$ cat config.mk
export PLATFORM = asap7
export DESIGN_NAME = control_cmd
export DESIGN_NICKNAME = d
export VERILOG_FILES = /design/src/rtl/control_pkg.sv /design/src/rtl/control_counter.sv /design/src/rtl/control_cmd.sv
export SDC_FILE = /design/constraint.sdc
export NUM_CORES = 1
export LEC_CHECK = 0
export CAP_MARGIN = 30
export CORE_MARGIN = 0.5
export CORE_UTILIZATION = 56
export CORNER = BC
export CTS_CLUSTER_DIAMETER = 5
export DETAILED_ROUTE_END_ITERATION = 10
export DONT_BUFFER_PORTS = 1
export PLACE_DENSITY_LB_ADDON = 0.05
export RECOVER_POWER = 100
export SLEW_MARGIN = 20
export SYNTH_ARGS = -nofsm -noshare
export SYNTH_HDL_FRONTEND = slang
export SYNTH_SLANG_ARGS = --single-unit
$ cat constraint.sdc
# times in ps, capacitances in fF
create_clock -name iClock -period 220 [get_ports iClock]
set_input_delay 11 -clock iClock [delete_from_list [all_inputs] [get_ports iClock]]
set_output_delay 11 -clock iClock [all_outputs]
set_load 0.5 [all_outputs]
$ cat src/rtl/control_pkg.sv
`timescale 1ns/100ps
// Shared definitions for the control_cmd block: FSM encoding, widths and the
// init-counter load helper.
package control_pkg;

    localparam int CTRL_WIDTH = 32;
    localparam int INIT_CNT_W = 8;

    typedef enum logic [1:0] {
        ST_IDLE = 2'd0,
        ST_INIT = 2'd1,
        ST_RUN  = 2'd2,
        ST_HOLD = 2'd3
    } state_t;

    // INIT is left when the counter reads zero, so it is loaded with cycles-1.
    function automatic logic [INIT_CNT_W-1:0] init_load(input int cycles);
        return INIT_CNT_W'(cycles - 1);
    endfunction

endpackage

$ cat src/rtl/control_counter.sv
`timescale 1ns/100ps
// WIDTH-bit enabled incrementer with registered valid strobe and wrap pulse.
// Asynchronous active-low clear.
module control_counter
    import control_pkg::*;
#(
    parameter int WIDTH = CTRL_WIDTH
) (
    input  logic             clk,
    input  logic             rst_n,
    input  logic             enable,
    output logic [WIDTH-1:0] count,
    output logic             valid,
    output logic             wrap
);

    localparam logic [WIDTH-1:0] ONE = {{(WIDTH-1){1'b0}}, 1'b1};

    always_ff @(posedge clk or negedge rst_n) begin
        if (!rst_n) begin
            count <= '0;
            valid <= 1'b0;
            wrap  <= 1'b0;
        end else begin
            // valid/wrap describe the increment taken on this edge, so wrap implies valid.
            valid <= enable;
            wrap  <= enable && (count == '1);
            if (enable) begin
                count <= count + ONE;
            end
        end
    end

endmodule

$ cat src/rtl/control_cmd.sv
`timescale 1ns/100ps
// Control block: sticky out-of-reset flag, fixed INIT delay, then a gated
// free-running data counter with valid strobe and wrap pulse.
module control_cmd
    import control_pkg::*;
#(
    parameter int WIDTH       = CTRL_WIDTH,
    parameter int INIT_CYCLES = 4
) (
    input  logic             iClock,
    input  logic             iReset_n,
    input  logic             iEnable,
    output logic             oPaseePorReset,
    output logic [WIDTH-1:0] oData,
    output logic             oValid,
    output logic             oWrap,
    output logic [1:0]       oState
);

    localparam logic [INIT_CNT_W-1:0] INIT_LOAD = init_load(INIT_CYCLES);
    localparam logic [INIT_CNT_W-1:0] CNT_ONE   = INIT_CNT_W'(1);

    state_t                state;
    logic [INIT_CNT_W-1:0] init_cnt;
    logic                  run_en;

    // Increments only on an edge seen in RUN, so the HOLD->RUN edge is a bubble.
    assign run_en = (state == ST_RUN) && iEnable;
    assign oState = state;

    always_ff @(posedge iClock or negedge iReset_n) begin
        if (!iReset_n) begin
            state          <= ST_IDLE;
            init_cnt       <= '0;
            oPaseePorReset <= 1'b0;
        end else begin
            case (state)
                ST_IDLE: begin
                    state          <= ST_INIT;
                    oPaseePorReset <= 1'b1;
                    init_cnt       <= INIT_LOAD;
                end
                ST_INIT: begin
                    if (init_cnt == '0) begin
                        state <= ST_RUN;
                    end else begin
                        init_cnt <= init_cnt - CNT_ONE;
                    end
                end
                ST_RUN: begin
                    if (!iEnable) begin
                        state <= ST_HOLD;
                    end
                end
                ST_HOLD: begin
                    if (iEnable) begin
                        state <= ST_RUN;
                    end
                end
                default: state <= ST_IDLE;
            endcase
        end
    end

    control_counter #(
        .WIDTH (WIDTH)
    ) u_counter (
        .clk    (iClock),
        .rst_n  (iReset_n),
        .enable (run_en),
        .count  (oData),
        .valid  (oValid),
        .wrap   (oWrap)
    );

endmodule

$ cat asap7_excerpts/config.mk
# Excerpt of asap7/config.mk
# A value set with ?= is a default, which the design's own settings replace.
export DONT_USE_CELLS          = *x1p*_ASAP7* *xp*_ASAP7*
export DONT_USE_CELLS          += SDF* ICG*
export IO_PLACER_H             ?= M4
export IO_PLACER_V             ?= M5
export PLACE_DENSITY ?= 0.60
export MIN_ROUTING_LAYER       ?= M2
export MIN_CLK_ROUTING_LAYER   ?= M4
export MAX_ROUTING_LAYER       ?= M7
$ cat asap7_excerpts/tech.lef
# Excerpt of asap7/lef/asap7_tech_1x_201209.lef
LAYER M1
  TYPE ROUTING ;
  DIRECTION VERTICAL ;
  PITCH 0.036 ;
  WIDTH 0.018 ;
END M1
LAYER M2
  TYPE ROUTING ;
  DIRECTION HORIZONTAL ;
  WIDTH 0.018 ;
  PITCH 0.045 0.036 ;
END M2
LAYER M3
  TYPE ROUTING ;
  DIRECTION VERTICAL ;
  PITCH 0.036 ;
  WIDTH 0.018 ;
END M3
LAYER M4
  TYPE ROUTING ;
  DIRECTION HORIZONTAL ;
  PITCH 0.048 ;
  WIDTH 0.024 ;
END M4
LAYER M5
  TYPE ROUTING ;
  DIRECTION VERTICAL ;
  PITCH 0.048 ;
  WIDTH 0.024 ;
END M5
LAYER M6
  TYPE ROUTING ;
  DIRECTION HORIZONTAL ;
  PITCH 0.064 ;
  WIDTH 0.032 ;
END M6
LAYER M7
  TYPE ROUTING ;
  DIRECTION VERTICAL ;
  PITCH 0.064 ;
  WIDTH 0.032 ;
  TYPE ROUTING ;
  DIRECTION VERTICAL ;
END M7
# Excerpt of asap7/lef/asap7sc7p5t_28_R_1x_220121a.lef
SITE asap7sc7p5t
  CLASS CORE ;
  SIZE 0.054 BY 0.270 ;
END asap7sc7p5t
$ cat asap7_excerpts/setRC.tcl
# Excerpt of asap7/setRC.tcl
# Resistance in kohm and capacitance in fF, per um of wire. Final timing uses extracted values instead.
set_layer_rc -layer M2 -resistance 4.62311E-02 -capacitance 1.84542E-01
set_layer_rc -layer M3 -resistance 3.63251E-02 -capacitance 1.53955E-01
set_layer_rc -layer M4 -resistance 2.03083E-02 -capacitance 1.89434E-01
set_layer_rc -layer M5 -resistance 1.93005E-02 -capacitance 1.71593E-01
set_layer_rc -layer M6 -resistance 1.18619E-02 -capacitance 1.76146E-01
set_layer_rc -layer M7 -resistance 1.25311E-02 -capacitance 1.47030E-01
set_wire_rc -signal -resistance 3.23151E-02 -capacitance 1.73323E-01
set_wire_rc -clock -resistance 5.13971E-02 -capacitance 1.44549E-01
$ cat asap7_excerpts/cells.lib
/* Excerpt of the cell library that the flow read, with its values unchanged. Cells: for some kinds
   of gate, the type with the most instances after synthesis of run 1. Some cells of the worst setup
   path after layout of run 1 are included. Delay tables are given for some arcs of that path, cut
   to the rows and columns near its slews and loads. All files have the units and conditions of the
   first. Other cells, attributes and tables are omitted. */
/* asap7/lib/NLDM/asap7sc7p5t_INVBUF_RVT_FF_nldm_220122.lib.gz */
library (asap7sc7p5t_INVBUF_RVT_FF_nldm_211120) {
  delay_model : table_lookup;
  capacitive_load_unit (1,ff);
  leakage_power_unit : "1pW";
  time_unit : "1ps";
  voltage_unit : "1V";
  nom_temperature : 0;
  nom_voltage : 0.77;
  operating_conditions (PVT_0P77V_0C) {
    process : 1;
    temperature : 0;
    voltage : 0.77;
  }
  cell (INVx1_ASAP7_75t_R) {
    area : 0.04374;
    leakage_power () {
      value : 32.6162;
    }
    pin (Y) {
      direction : output;
      function : "!A";
    }
    pin (A) {
      direction : input;
      capacitance : 0.683716;
      rise_capacitance : 0.683678;
      fall_capacitance : 0.683716;
    }
  }
}
/* asap7/lib/NLDM/asap7sc7p5t_SIMPLE_RVT_FF_nldm_211120.lib.gz */
library (asap7sc7p5t_SIMPLE_RVT_FF_nldm_250407) {
  lu_table_template (delay_template_7x7) {
    variable_1 : input_net_transition;
    variable_2 : total_output_net_capacitance;
  }
  cell (NOR2x1_ASAP7_75t_R) {
    area : 0.08748;
    cell_leakage_power : 45.8729;
    leakage_power () {
      value : 45.8729;
    }
    pin (Y) {
      direction : output;
      function : "(!A * !B)";
    }
    pin (A) {
      direction : input;
      capacitance : 1.08944;
      rise_capacitance : 1.05275;
      fall_capacitance : 1.08944;
    }
    pin (B) {
      direction : input;
      capacitance : 1.10419;
      rise_capacitance : 1.10419;
      fall_capacitance : 1.10223;
    }
  }
  cell (OR4x1_ASAP7_75t_R) {
    area : 0.10206;
    cell_leakage_power : 68.2901;
    leakage_power () {
      value : 68.2901;
    }
    pin (Y) {
      direction : output;
      function : "(A) + (B) + (C) + (D)";
      timing () {
        related_pin : "B";
        timing_sense : positive_unate;
        timing_type : combinational;
        cell_fall (delay_template_7x7) {
          index_1 ("10, 20, 40");
          index_2 ("0.72, 1.44, 2.88");
          values ( \
            "24.6858, 27.5613, 32.2623", \
            "26.8262, 29.6945, 34.3977", \
            "30.6761, 33.656, 38.4304" \
          );
        }
      }
    }
    pin (A) {
      direction : input;
      capacitance : 0.65693;
      rise_capacitance : 0.65693;
      fall_capacitance : 0.65538;
    }
    pin (B) {
      direction : input;
      capacitance : 0.613645;
      rise_capacitance : 0.602144;
      fall_capacitance : 0.613645;
    }
    pin (C) {
      direction : input;
      capacitance : 0.612334;
      rise_capacitance : 0.599666;
      fall_capacitance : 0.612334;
    }
    pin (D) {
      direction : input;
      capacitance : 0.630443;
      rise_capacitance : 0.61667;
      fall_capacitance : 0.630443;
    }
  }
  cell (OR5x2_ASAP7_75t_R) {
    area : 0.13122;
    pin (Y) {
      direction : output;
      function : "(A) + (B) + (C) + (D) + (E)";
      timing () {
        related_pin : "D";
        timing_sense : positive_unate;
        timing_type : combinational;
        cell_fall (delay_template_7x7) {
          index_1 ("5, 10, 20");
          index_2 ("5.76, 11.52");
          values ( \
            "47.5562, 56.7978", \
            "48.5231, 57.7645", \
            "50.171, 59.4132" \
          );
        }
      }
    }
    pin (A) {
      direction : input;
      capacitance : 0.567263;
      rise_capacitance : 0.567263;
      fall_capacitance : 0.565762;
    }
    pin (B) {
      direction : input;
      capacitance : 0.522543;
      rise_capacitance : 0.511176;
      fall_capacitance : 0.522543;
    }
    pin (C) {
      direction : input;
      capacitance : 0.520554;
      rise_capacitance : 0.508496;
      fall_capacitance : 0.520554;
    }
    pin (D) {
      direction : input;
      capacitance : 0.52043;
      rise_capacitance : 0.507623;
      fall_capacitance : 0.52043;
    }
    pin (E) {
      direction : input;
      capacitance : 0.562403;
      rise_capacitance : 0.54886;
      fall_capacitance : 0.562403;
    }
  }
  cell (XNOR2x1_ASAP7_75t_R) {
    area : 0.17496;
    pin (Y) {
      direction : output;
      function : "(A * B) + (!A * !B)";
      timing () {
        related_pin : "B";
        timing_sense : non_unate;
        timing_type : combinational;
        cell_rise (delay_template_7x7) {
          index_1 ("10, 20");
          index_2 ("0.72, 1.44");
          values ( \
            "8.69749, 10.626", \
            "10.4827, 12.7339" \
          );
        }
      }
    }
    pin (A) {
      direction : input;
      capacitance : 1.68122;
      rise_capacitance : 1.63658;
      fall_capacitance : 1.68122;
    }
    pin (B) {
      direction : input;
      capacitance : 1.69924;
      rise_capacitance : 1.68495;
      fall_capacitance : 1.69924;
    }
  }
  cell (XNOR2x2_ASAP7_75t_R) {
    area : 0.16038;
    cell_leakage_power : 154.365;
    leakage_power () {
      value : 154.365;
    }
    pin (Y) {
      direction : output;
      function : "(A * B) + (!A * !B)";
    }
    pin (A) {
      direction : input;
      capacitance : 1.08224;
      rise_capacitance : 1.07583;
      fall_capacitance : 1.08224;
    }
    pin (B) {
      direction : input;
      capacitance : 1.01434;
      rise_capacitance : 1.01434;
      fall_capacitance : 0.918217;
    }
  }
}
/* asap7/lib/NLDM/asap7sc7p5t_SEQ_RVT_FF_nldm_220123.lib */
library (asap7sc7p5t_SEQ_RVT_FF_nldm_220123) {
  lu_table_template (delay_template_7x7) {
    variable_1 : input_net_transition;
    variable_2 : total_output_net_capacitance;
  }
  cell (DFFASRHQNx1_ASAP7_75t_R) {
    area : 0.37908;
    leakage_power () {
      value : 190.671;
    }
    pin (QN) {
      direction : output;
      function : "IQN";
      timing () {
        related_pin : "CLK";
        timing_sense : non_unate;
        timing_type : rising_edge;
        cell_fall (delay_template_7x7) {
          index_1 ("20, 40");
          index_2 ("0.72, 1.44, 2.88");
          values ( \
            "40.8568, 44.7739, 51.0991", \
            "45.0069, 48.9207, 55.2367" \
          );
        }
      }
    }
    pin (CLK) {
      direction : input;
      capacitance : 0.503152;
      rise_capacitance : 0.503152;
      fall_capacitance : 0.502958;
    }
    pin (D) {
      direction : input;
      capacitance : 0.623429;
      rise_capacitance : 0.623429;
      fall_capacitance : 0.620511;
    }
    pin (RESETN) {
      direction : input;
      capacitance : 0.802909;
      rise_capacitance : 0.802909;
      fall_capacitance : 0.800303;
    }
    pin (SETN) {
      direction : input;
      capacitance : 1.16446;
      rise_capacitance : 1.16211;
      fall_capacitance : 1.16446;
    }
    ff (IQN,IQNN) {
      clear : "!SETN";
      clocked_on : "CLK";
      next_state : "!D";
      preset : "!RESETN";
    }
  }
}
### Yosys cells after proc, flatten, opt, wreduce, memory -nomap -nowiden

Index checks and enable logic that the tools add are counted.

| storage, ports and cells | value |
|---|---|
| register bits after elaboration | 45 |
| input bits | 3 |
| output and inout bits | 37 |
| word-level logic and storage cells | 29 |

| operators by class | value |
|---|---|
| add/sub/neg operators | 2 |
| equal/unequal tests | 8 |
| multiplexer cells | 6 |
| reduce and logical (&&, ||, !) cells | 7 |

Operator list:

| operator | count |
|---|---|
| adder 32 x 1 -> 32 bit, second input constant | 1 |
| equality test 32 bit, second input constant | 1 |
| one-hot mux 8 bit (2 select lines) | 1 |
| zero test 8 bit | 1 |
| two-way mux 8 bit | 1 |
| != test 2 bit, second input constant | 4 |
| one-hot mux 2 bit (4 select lines) | 1 |
| subtractor 8 x 1 -> 8 bit, second input constant | 1 |
| two-way mux 2 bit | 3 |
| equality test 2 bit, second input constant | 2 |
| AND reduction 3 bit | 1 |
| equality test 2 x 1 -> 1 bit, second input constant | 1 |
| logical AND 1 bit | 2 |
| zero test 2 bit | 1 |
| AND reduction 2 bit | 1 |
| nonzero test 2 bit | 1 |

### Logic depth before layout (Yosys ltp)

Gate-level depths: netlist of run 1.

| depth | value |
|---|---|
| word-level depth | 3 |
| depth in mapped cells | 8 |
| depth with buffers taken out | 5 |

### Cells and area by module

A second synthesis of run 1 with hierarchy kept.

| second synthesis, totals | value |
|---|---|
| cells, all modules | 225 |
| area, all modules | 34.744 µm² |

By module, submodules not included:

| module | instances | cells each | area each (µm²) | sequential area each (µm²) |
|---|---|---|---|---|
| control_counter | 1 | 168 | 26.186 | 12.889 |
| control_cmd | 1 | 57 | 8.558 | 4.170 |

### Worst setup path after synthesis of run 1

Ideal clock, no wire load.

| timing path | value |
|---|---|
| path type | register to register |
| start point | reg u_counter.count[3] |
| end point | reg u_counter.count[21] |
| library setup time | 15.2 ps |
| arrival time | 210.1 ps |
| data required time | 204.8 ps |
| setup slack | -5.3 ps |
| cell stages (with the launch flop) | 8 |
| path buffers | 2 |
| clock period less this slack | 225.3 ps |
| cells stage by stage | DFFASRHQNx1 -> OR4x1 -> OR4x1 -> BUFx6f -> OR5x1 -> BUFx3 -> OR4x1 -> XNOR2x1 |

| between the ends | value |
|---|---|
| cells in the longest elaborated chain, start to end | 1 |

Ends and longest elaborated chain:

| item | line | text |
|---|---|---|
| start: declaration | control_counter.sv:12 | `output logic [WIDTH-1:0] count,` |
| start signal: assignment | control_counter.sv:29 | `count <= count + ONE;` |
| adder 32 x 1 -> 32 bit | control_counter.sv:29 |  |

No other way between the ends.
A chain may end at the register's enable or synchronous reset.

### Final worst setup path of run 1

| timing path | value |
|---|---|
| start point | reg u_counter.count[8] |
| end point | reg u_counter.count[27] |

The elaborated chain is that of the path after synthesis.

### Use of the excerpt's cells after synthesis of run 1

Instances and area:

| library cell | count | area of all instances (µm²) |
|---|---|---|
| DFFASRHQNx1 | 45 | 17.059 |
| INVx1 | 43 | 1.881 |
| XNOR2x2 | 25 | 4.010 |
| OR4x1 | 25 | 2.552 |
| NOR2x1 | 8 | 0.700 |
| XNOR2x1 | 4 | 0.700 |
| types not in the excerpt (17) | 64 | 6.211 |
| all cells | 214 | 33.111 |

### Cell delays on the worst setup path of the routed design of run 1

Loads are pin plus wire capacitance. Wire resistance can move a delay away from a plain table lookup.

| start of the path | value |
|---|---|
| path type | register to register |
| launch clock arrival | 40.2 ps |

Arcs:

| library cell | pins | edge in and out | input wire delay (ps) | slew at the input (ps) | output load (fF) | cell delay (ps) | arrival at the output (ps) |
|---|---|---|---|---|---|---|---|
| DFFASRHQNx1 | CLK -> QN | rise -> fall | 0.0 | 28.8 | 1.54 | 47.0 | 87.2 |
| OR4x1 | B -> Y | fall -> fall | 0.2 | 19.7 | 2.51 | 33.0 | 120.3 |
| OR4x1 | B -> Y | fall -> fall | 0.3 | 19.6 | 2.09 | 31.6 | 152.2 |
| OR5x2 | D -> Y | fall -> fall | 0.2 | 17.9 | 6.91 | 51.1 | 203.5 |
| OR4x1 | B -> Y | fall -> fall | 0.7 | 30.2 | 1.74 | 32.7 | 236.9 |
| XNOR2x1 | B -> Y | fall -> rise | 0.1 | 15.7 | 0.95 | 10.4 | 247.3 |

| at the end point | value |
|---|---|
| arrival time | 247.5 ps |
| data required time | 246.2 ps |
| setup slack | -1.2 ps |

==> results of run 1 <==
==> worst reg2reg max path, stage delays in order (launching register included) <==
cell         delay (ps)
DFFASRHQNx1          47
OR4x1                33
OR4x1                32
OR5x2                51
OR4x1                33
XNOR2x1              10
==> Yosys cell counts (all sizes together) <==
| master | number |
|---|---|
| BUF | 4 |
| INV | 44 |
| TIEHI | 1 |
| OR2 | 4 |
| OA211 | 1 |
| OR4 | 25 |
| AO21 | 5 |
| OR5 | 7 |
| OAI21 | 4 |
| AOI21 | 5 |
| NOR2 | 8 |
| OA21 | 7 |
| AND4 | 2 |
| AND3 | 5 |
| OR3 | 11 |
| DFFASRHQN | 45 |
| NAND2 | 2 |
| XNOR2 | 29 |
| AND2 | 5 |
==> worst paths after layout <==
check                                          startpoint                              end  slack, ps  cells after the start
max                        u_counter.count[8]$_DFFE_PN0P_  u_counter.count[27]$_DFFE_PN0P_         -1                      5
min                                               iEnable            oState[0]$_DFFE_PN0P_          4                      4
max reg2reg                u_counter.count[8]$_DFFE_PN0P_  u_counter.count[27]$_DFFE_PN0P_         -1                      5
min reg2reg                       init_cnt[7]$_DFFE_PN0P_          init_cnt[7]$_DFFE_PN0P_         42                      1
max in group asynchronous                        iReset_n  u_counter.count[25]$_DFFE_PN0P_        186                      2
min in group asynchronous                        iReset_n          init_cnt[1]$_DFFE_PN0P_          6                      2
==> per-layer routing <==
| layer | global-route usage (%) | share of wire, % |
|---|---|---|
| M2 | 22.3 | 34 |
| M3 | 20.7 | 53 |
| M4 | 3.36 | 9.0 |
| M5 | 2.26 | 3.1 |
| M6 | 0 | 0 |
| M7 | 0 | 0 |
==> registers in the layout, indices dropped and copies added (netlist names) <==
name / count
oState: 2
u_counter.valid: 1
u_counter.wrap: 1
init_cnt: 8
u_counter.count: 32
oPaseePorReset: 1
==> timing repair <==
item,in CTS,in global routing
pin swaps,6,11
hold buffers,5,0
hold endpoints to repair,48,0
endpoints found under the setup margin,6,14
setup buffers,2,4
gates resized for setup,3,1
==> power by group <==
group          total [mW]  internal (mW)  switching [mW]
sequential          0.330          0.299          0.0307
clock               0.199          0.103          0.0963
combinational       0.211          0.105           0.105
total               0.740          0.507           0.232
==> through the flow <==
step	setup TNS, ps	worst slack [ps]
after floorplan	0	0.466
after global routing	-16.0	-4.91
after global placement	-3.16	-1.63
final	-1.23	-1.23
after detailed placement	-3.67	-1.88
after CTS	-5.69	-2.20
==> kinds of logic (layout without fill, tap and decap cells) <==
logic type	after synthesis	after routing	synth area share (%)
and+or+nand+nor	69	69	20.0
buffers and inverters	48	86	7.09
DFF	45	45	51.5
xor gates and xnor gates	29	29	14.2
AOI/OAI and AO/OA	22	22	7.00
other	1	45	0.132
==> cell type report <==
| cell class | count | area [sq um] |
|---|---|---|
| fill | 324 | 17.7 |
| sequential | 45 | 17.1 |
| multi-input combinational | 120 | 13.7 |
| timing repair buffer | 34 | 2.58 |
| tie | 45 | 1.97 |
| inverter | 44 | 1.95 |
| tap | 56 | 1.63 |
| clock buffer | 8 | 0.948 |
==> results.md, run 1 <==
* Final count of hold timing violations at 0
* Worst-margin pin slew at 139 ps
* First-pass GRT wire length at 959 microns
* Top-area cell type share of the netlist area at 51.5%
* Detail Placement HPWL at 429 microns
* Layout Nets at 298
* CTS Root Cell: BUFx2
* Placed instance area at 38.3 sq um
* Setup violators final at 1
* Avg WL per Cell at 1.63 microns
* WHS at 4.45 ps
* Initial Util at 57.5%
* Die X-Extent at 8.69 microns
* Slowest CP cell: OR5x2
* Failing checks: negative setup slack
* Diodes inserted at 0
* Placed Cells at 333
* Vias in the first global route at 2,034
* Pwr dens at 18,600 nW/um^2
* Detailed Route WL at 575 microns
* Top Ports at 40
* Required time of the worst setup path at 246 ps
* Flops & latches, synth at 45
* Seq/Total Area, Yosys at 51.5%
* Routability Congestion at 0.536
* CP Data Arrival Time at 247 ps
* Mean post-synth cell area at 0.155 sq um
* Status: finished with violations
* Top cell by count, worst path: OR4x1
* Min-Delay Path Class: in -> reg
* Die Y at 8.69 microns
* Synth Instances at 214
* Mapped Area at 33.1 sq um
* Total number of vias at 2,173
* Clk sinks at 45
* Period utilisation layout at 101%
* Maxcap violations at 0
* Crit path max fanout at 7
* Pin count of the biggest net entering global routing at 46
* Crit-path max cell delay at 51 ps
* Crit Path Class: reg -> reg
* Gr ovfl total at 0
* # port buffers at 0
* Final std cells w/o fill at 352
* Max-slew violation count at 0
* Area grow syn2layout at 20.3%
* Worst Path Buf+Inv at 0
* Leak pwr at 19.8 nW
* Most frequent cells in the layout: DFFASRHQNx1, TIEHIx1, INVx1, BUFx2, XNOR2x2
* Worst-path clk slew at 29 ps
* Post-route DRC at 0
* Post-synth top area cell: DFFASRHQNx1
* Area contributors post-synth: DFFASRHQNx1, XNOR2x2, OR4x1, INVx1, OR3x1
* Vias/cell at 6.17
* CTS H-tree depth at 2
* Slack of the critical path at -1.23 ps
* Cell variety after synth at 23
* Area of the die at 75.5 sq um
* M2 Wirelength at 196 microns
* Crit-path leading delay family: simple AND/OR/NAND/NOR gates
* Tot Pwr at 0.740 mW
* Minimum clock period at 221 ps
* Crit path launch type: flip-flop
* TritonCTS Buffers at 5
* Ratio of cells with drive above 1 in the final layout at 29.7%
* Worst-path cell chain: OR4x1 > OR4x1 > OR5x2 > OR4x1 > XNOR2x1
* GRT Overall Usage at 9.94%
* YS warnings at 1
* TritonCTS clock tree: done
* M4 wire length at 52 microns
* DR pass1 iterations at 2
* Row count at 28
* RSZ-0062 raised after global routing: yes
* DR iter-0 viols at 15
* Layout Utilization at 69.2%
* Post-DRT Antenna Nets at 0
* VDD IR-drop max at 4270 uV
* Fmax at 4.52 GHz
* Clock Skew at 4.47 ps
* CP endpoint kind: flip-flop
* WL M3 at 307 microns
* Relative max-transition margin at 56.7%
* Final instance area at 39.8 sq um
* Core Area at 57.6 sq um
* Clock Latency Late Sink at 41 ps
* Clk buf depth at 2
(Power assumes the default switching activity.)
==> run 2, diff against run 1 <==
Settings changed: HOLD_SLACK_MARGIN set to 5.0.
==> run 2 against run 1 <==
  * Largest power group unchanged
  * Die area unchanged
  * Worst setup slack about the same
  * The flow still finishes with violations (negative setup slack)
  * First-iteration DRC count decreased by 67%
  * Highest routed layer unchanged
  * Sequential power about the same
==> results.md, run 2 (synthesis results as in run 1) <==
* Relative max-transition margin at 56.1% (was 56.7%)
* Pwr dens at 18,600 nW/um^2 (about the same)
* Worst-path clk slew at 29 ps (about the same)
* Largest register FFs at 32 (unchanged)
* Slack of the critical path at -1.22 ps (was -1.23 ps)
* # port buffers at 0 (unchanged)
* Worst r2r path cells at 5 (unchanged)
* Min-Delay Path Class: in -> async (was in -> reg)
* Top reg by flops: u_counter.count (unchanged)
* DR iter-0 viols at 5 (was 15)
* Crit path max fanout at 7 (unchanged)
* Sequential Power Share at 44.6% (about the same)
* CP Data Arrival Time at 248 ps (was 247 ps)
* CP endpoint kind: flip-flop (unchanged)
* Gr ovfl total at 0 (unchanged)
* Diodes inserted at 0 (unchanged)
* TritonCTS clock tree: done (unchanged)
* Maxcap violations at 0 (unchanged)
* Crit path launch type: flip-flop (unchanged)
* Failing checks: negative setup slack (unchanged)
* Critical R2R Launch: u_counter.count[8]$_DFFE_PN0P_ (unchanged)
* Clk sinks at 45 (unchanged)
* P_int at 0.508 mW (was 0.507 mW)
* Routability Congestion at 0.536 (unchanged)
* Status: finished with violations (unchanged)
* M3 usage at 20.8% (was 20.7%)
* Post-route DRC at 0 (unchanged)
* Die Y at 8.69 microns (unchanged)
* Setup violators final at 1 (unchanged)
* Clock Latency Late Sink at 41 ps (about the same)
* Worst-path cell chain: OR4x1 > OR4x1 > OR5x2 > OR4x1 > XNOR2x1 (unchanged)
* Ratio of cells with drive above 1 in the final layout at 30.0% (was 29.7%)
* R2R Setup Slk at -1 ps (about the same)
* Required time of the worst setup path at 246 ps (about the same)
* Final instance area at 39.9 sq um (was 39.8 sq um)
* Tot Pwr at 0.741 mW (was 0.740 mW)
* Avg WL per Cell at 1.62 microns (was 1.63 microns)
* M4 Use GR at 3.41% (was 3.36%)
* Top Ports at 40 (unchanged)
* Die X-Extent at 8.69 microns (unchanged)
* Area of the die at 75.5 sq um (unchanged)
* CTS Root Cell: BUFx2 (unchanged)
* Final count of hold timing violations at 0 (unchanged)
* CTS H-tree depth at 2 (unchanged)
* R2r endpoint: u_counter.count[27]$_DFFE_PN0P_ (unchanged)
* Worst Path Buf+Inv at 0 (unchanged)
* Crit-path leading delay family: simple AND/OR/NAND/NOR gates (unchanged)
* Detail Placement HPWL at 429 microns (unchanged)
* Most used routing layer: M2 (unchanged)
* Leak pwr at 19.9 nW (was 19.8 nW)
* Pin count of the biggest net entering global routing at 46 (unchanged)
* Clock power share at 26.9% (about the same)
* Minimum clock period at 221 ps (about the same)
* Layout Nets at 299 (was 298)
* Top cell by count, worst path: OR4x1 (unchanged)
* Post-DRT Antenna Nets at 0 (unchanged)
* Crit-path max cell delay at 51 ps (about the same)
* RSZ-0062 raised after global routing: yes (unchanged)
* Total number of vias at 2,166 (was 2,173)
* Clock Skew at 4.86 ps (was 4.47 ps)
* Fillcell total at 322 (was 324)
* Global Route M2 Usage at 22.3% (about the same)
* Crit Path Class: reg -> reg (unchanged)
* Period utilisation layout at 101% (about the same)
* DR pass1 iterations at 3 (was 2)
* Placed instance area at 38.3 sq um (unchanged)
* Area grow syn2layout at 20.6% (was 20.3%)
* Vias in the first global route at 2,038 (was 2,034)
* Initial Util at 57.5% (unchanged)
* Core Area at 57.6 sq um (unchanged)
* Most frequent cells in the layout: DFFASRHQNx1, TIEHIx1, INVx1, BUFx2, XNOR2x2 (unchanged)
* Clk buf depth at 2 (unchanged)
* Row count at 28 (unchanged)
* Vias/cell at 6.14 (was 6.17)
* Sw Share at 31.4% (about the same)
* VDD IR-drop max at 4400 uV (was 4270 uV)
* Max-slew violation count at 0 (unchanged)
* Detailed Route WL at 572 microns (was 575 microns)
* Logic pwr share at 28.5% (about the same)
* First-pass GRT wire length at 963 microns (was 959 microns)
* TritonCTS Buffers at 5 (unchanged)
* Slowest CP cell: OR5x2 (unchanged)
* Sw Pwr at 0.233 mW (was 0.232 mW)
* Worst-margin pin slew at 141 ps (was 139 ps)
* GRT Overall Usage at 9.97% (was 9.94%)
* Fmax at 4.52 GHz (about the same)
run 2: cell count changes in the layout (fill, tap and decap cells not counted), sizes merged:
cell	before	now
BUF	42	43
run 2: metal layers:
layer  routed length [microns]  part of all wire [%]  up-vias
M3                         304                    53      114
M2                         199                    35     1204
M4                          49                   8.6       31
M7                           0                     0        -
M1                           -                     -      817
M6                           0                     0        0
M5                          18                   3.1        0
run 2: worst max path at each step:
stage,from,endpoint,slack [ps],depth (start not counted)
finish,u_counter.count[8]$_DFFE_PN0P_,u_counter.count[27]$_DFFE_PN0P_,-1,5
global placement,u_counter.count[10]$_DFFE_PN0P_,u_counter.count[21]$_DFFE_PN0P_,-2,5
detailed placement,u_counter.count[10]$_DFFE_PN0P_,u_counter.count[21]$_DFFE_PN0P_,-2,5
floorplan,u_counter.count[2]$_DFFE_PN0P_,u_counter.count[21]$_DFFE_PN0P_,0.5,7
CTS,u_counter.count[2]$_DFFE_PN0P_,u_counter.count[27]$_DFFE_PN0P_,-2,5
global route,u_counter.count[9]$_DFFE_PN0P_,u_counter.count[27]$_DFFE_PN0P_,-5,5
run 2: layout make-up:
class / instances / area [sq um] / area share, %
Sequential cell: 45 / 17.1 / 42.7
Tie cell: 45 / 1.97 / 4.93
Clock buffer: 8 / 0.948 / 2.37
Timing Repair Buffer: 35 / 2.65 / 6.65
Tap cell: 56 / 1.63 / 4.09
Inverter: 44 / 1.95 / 4.89
Multi-Input combinational cell: 120 / 13.7 / 34.3
run 2: through the flow:
step | TNS [ps] | hold WS [ps] | util [%] | setup slack, ps | cells
after CTS | -5.69 | 8.75 | 69.3 | -2.20 | 349
after floorplan | 0 | -5.90 | - | 0.466 | 258
after detailed placement | -3.67 | -5.43 | 66.5 | -1.88 | 333
after global placement | -3.16 | -5.37 | 66.5 | -1.63 | 333
final | -1.22 | 5.84 | 69.4 | -1.22 | 353
after global routing | -16.0 | 7.87 | 69.4 | -4.91 | 353
run 2: repair_timing:
| item | in CTS | in global routing |
|---|---|---|
| hold endpoints to repair | 51 | 0 |
| endpoints found under the setup margin | 6 | 14 |
| setup buffers | 2 | 4 |
| hold buffers | 6 | 0 |
| resized for setup | 3 | 1 |
| pin swaps | 6 | 11 |
run 2: power groups by stage:
| stage | clock network, mW | logic (mW) | registers [mW] |
|---|---|---|---|
| 2_1_floorplan | 0 | 0.122 | 0.361 |
| 4_1_cts | 0.201 | 0.223 | 0.331 |
| 3_5_place_dp | 0 | 0.213 | 0.339 |
| 3_3_place_gp | 0 | 0.212 | 0.338 |
| 6_report | 0.199 | 0.211 | 0.330 |
| 5_1_grt | 0.208 | 0.223 | 0.333 |
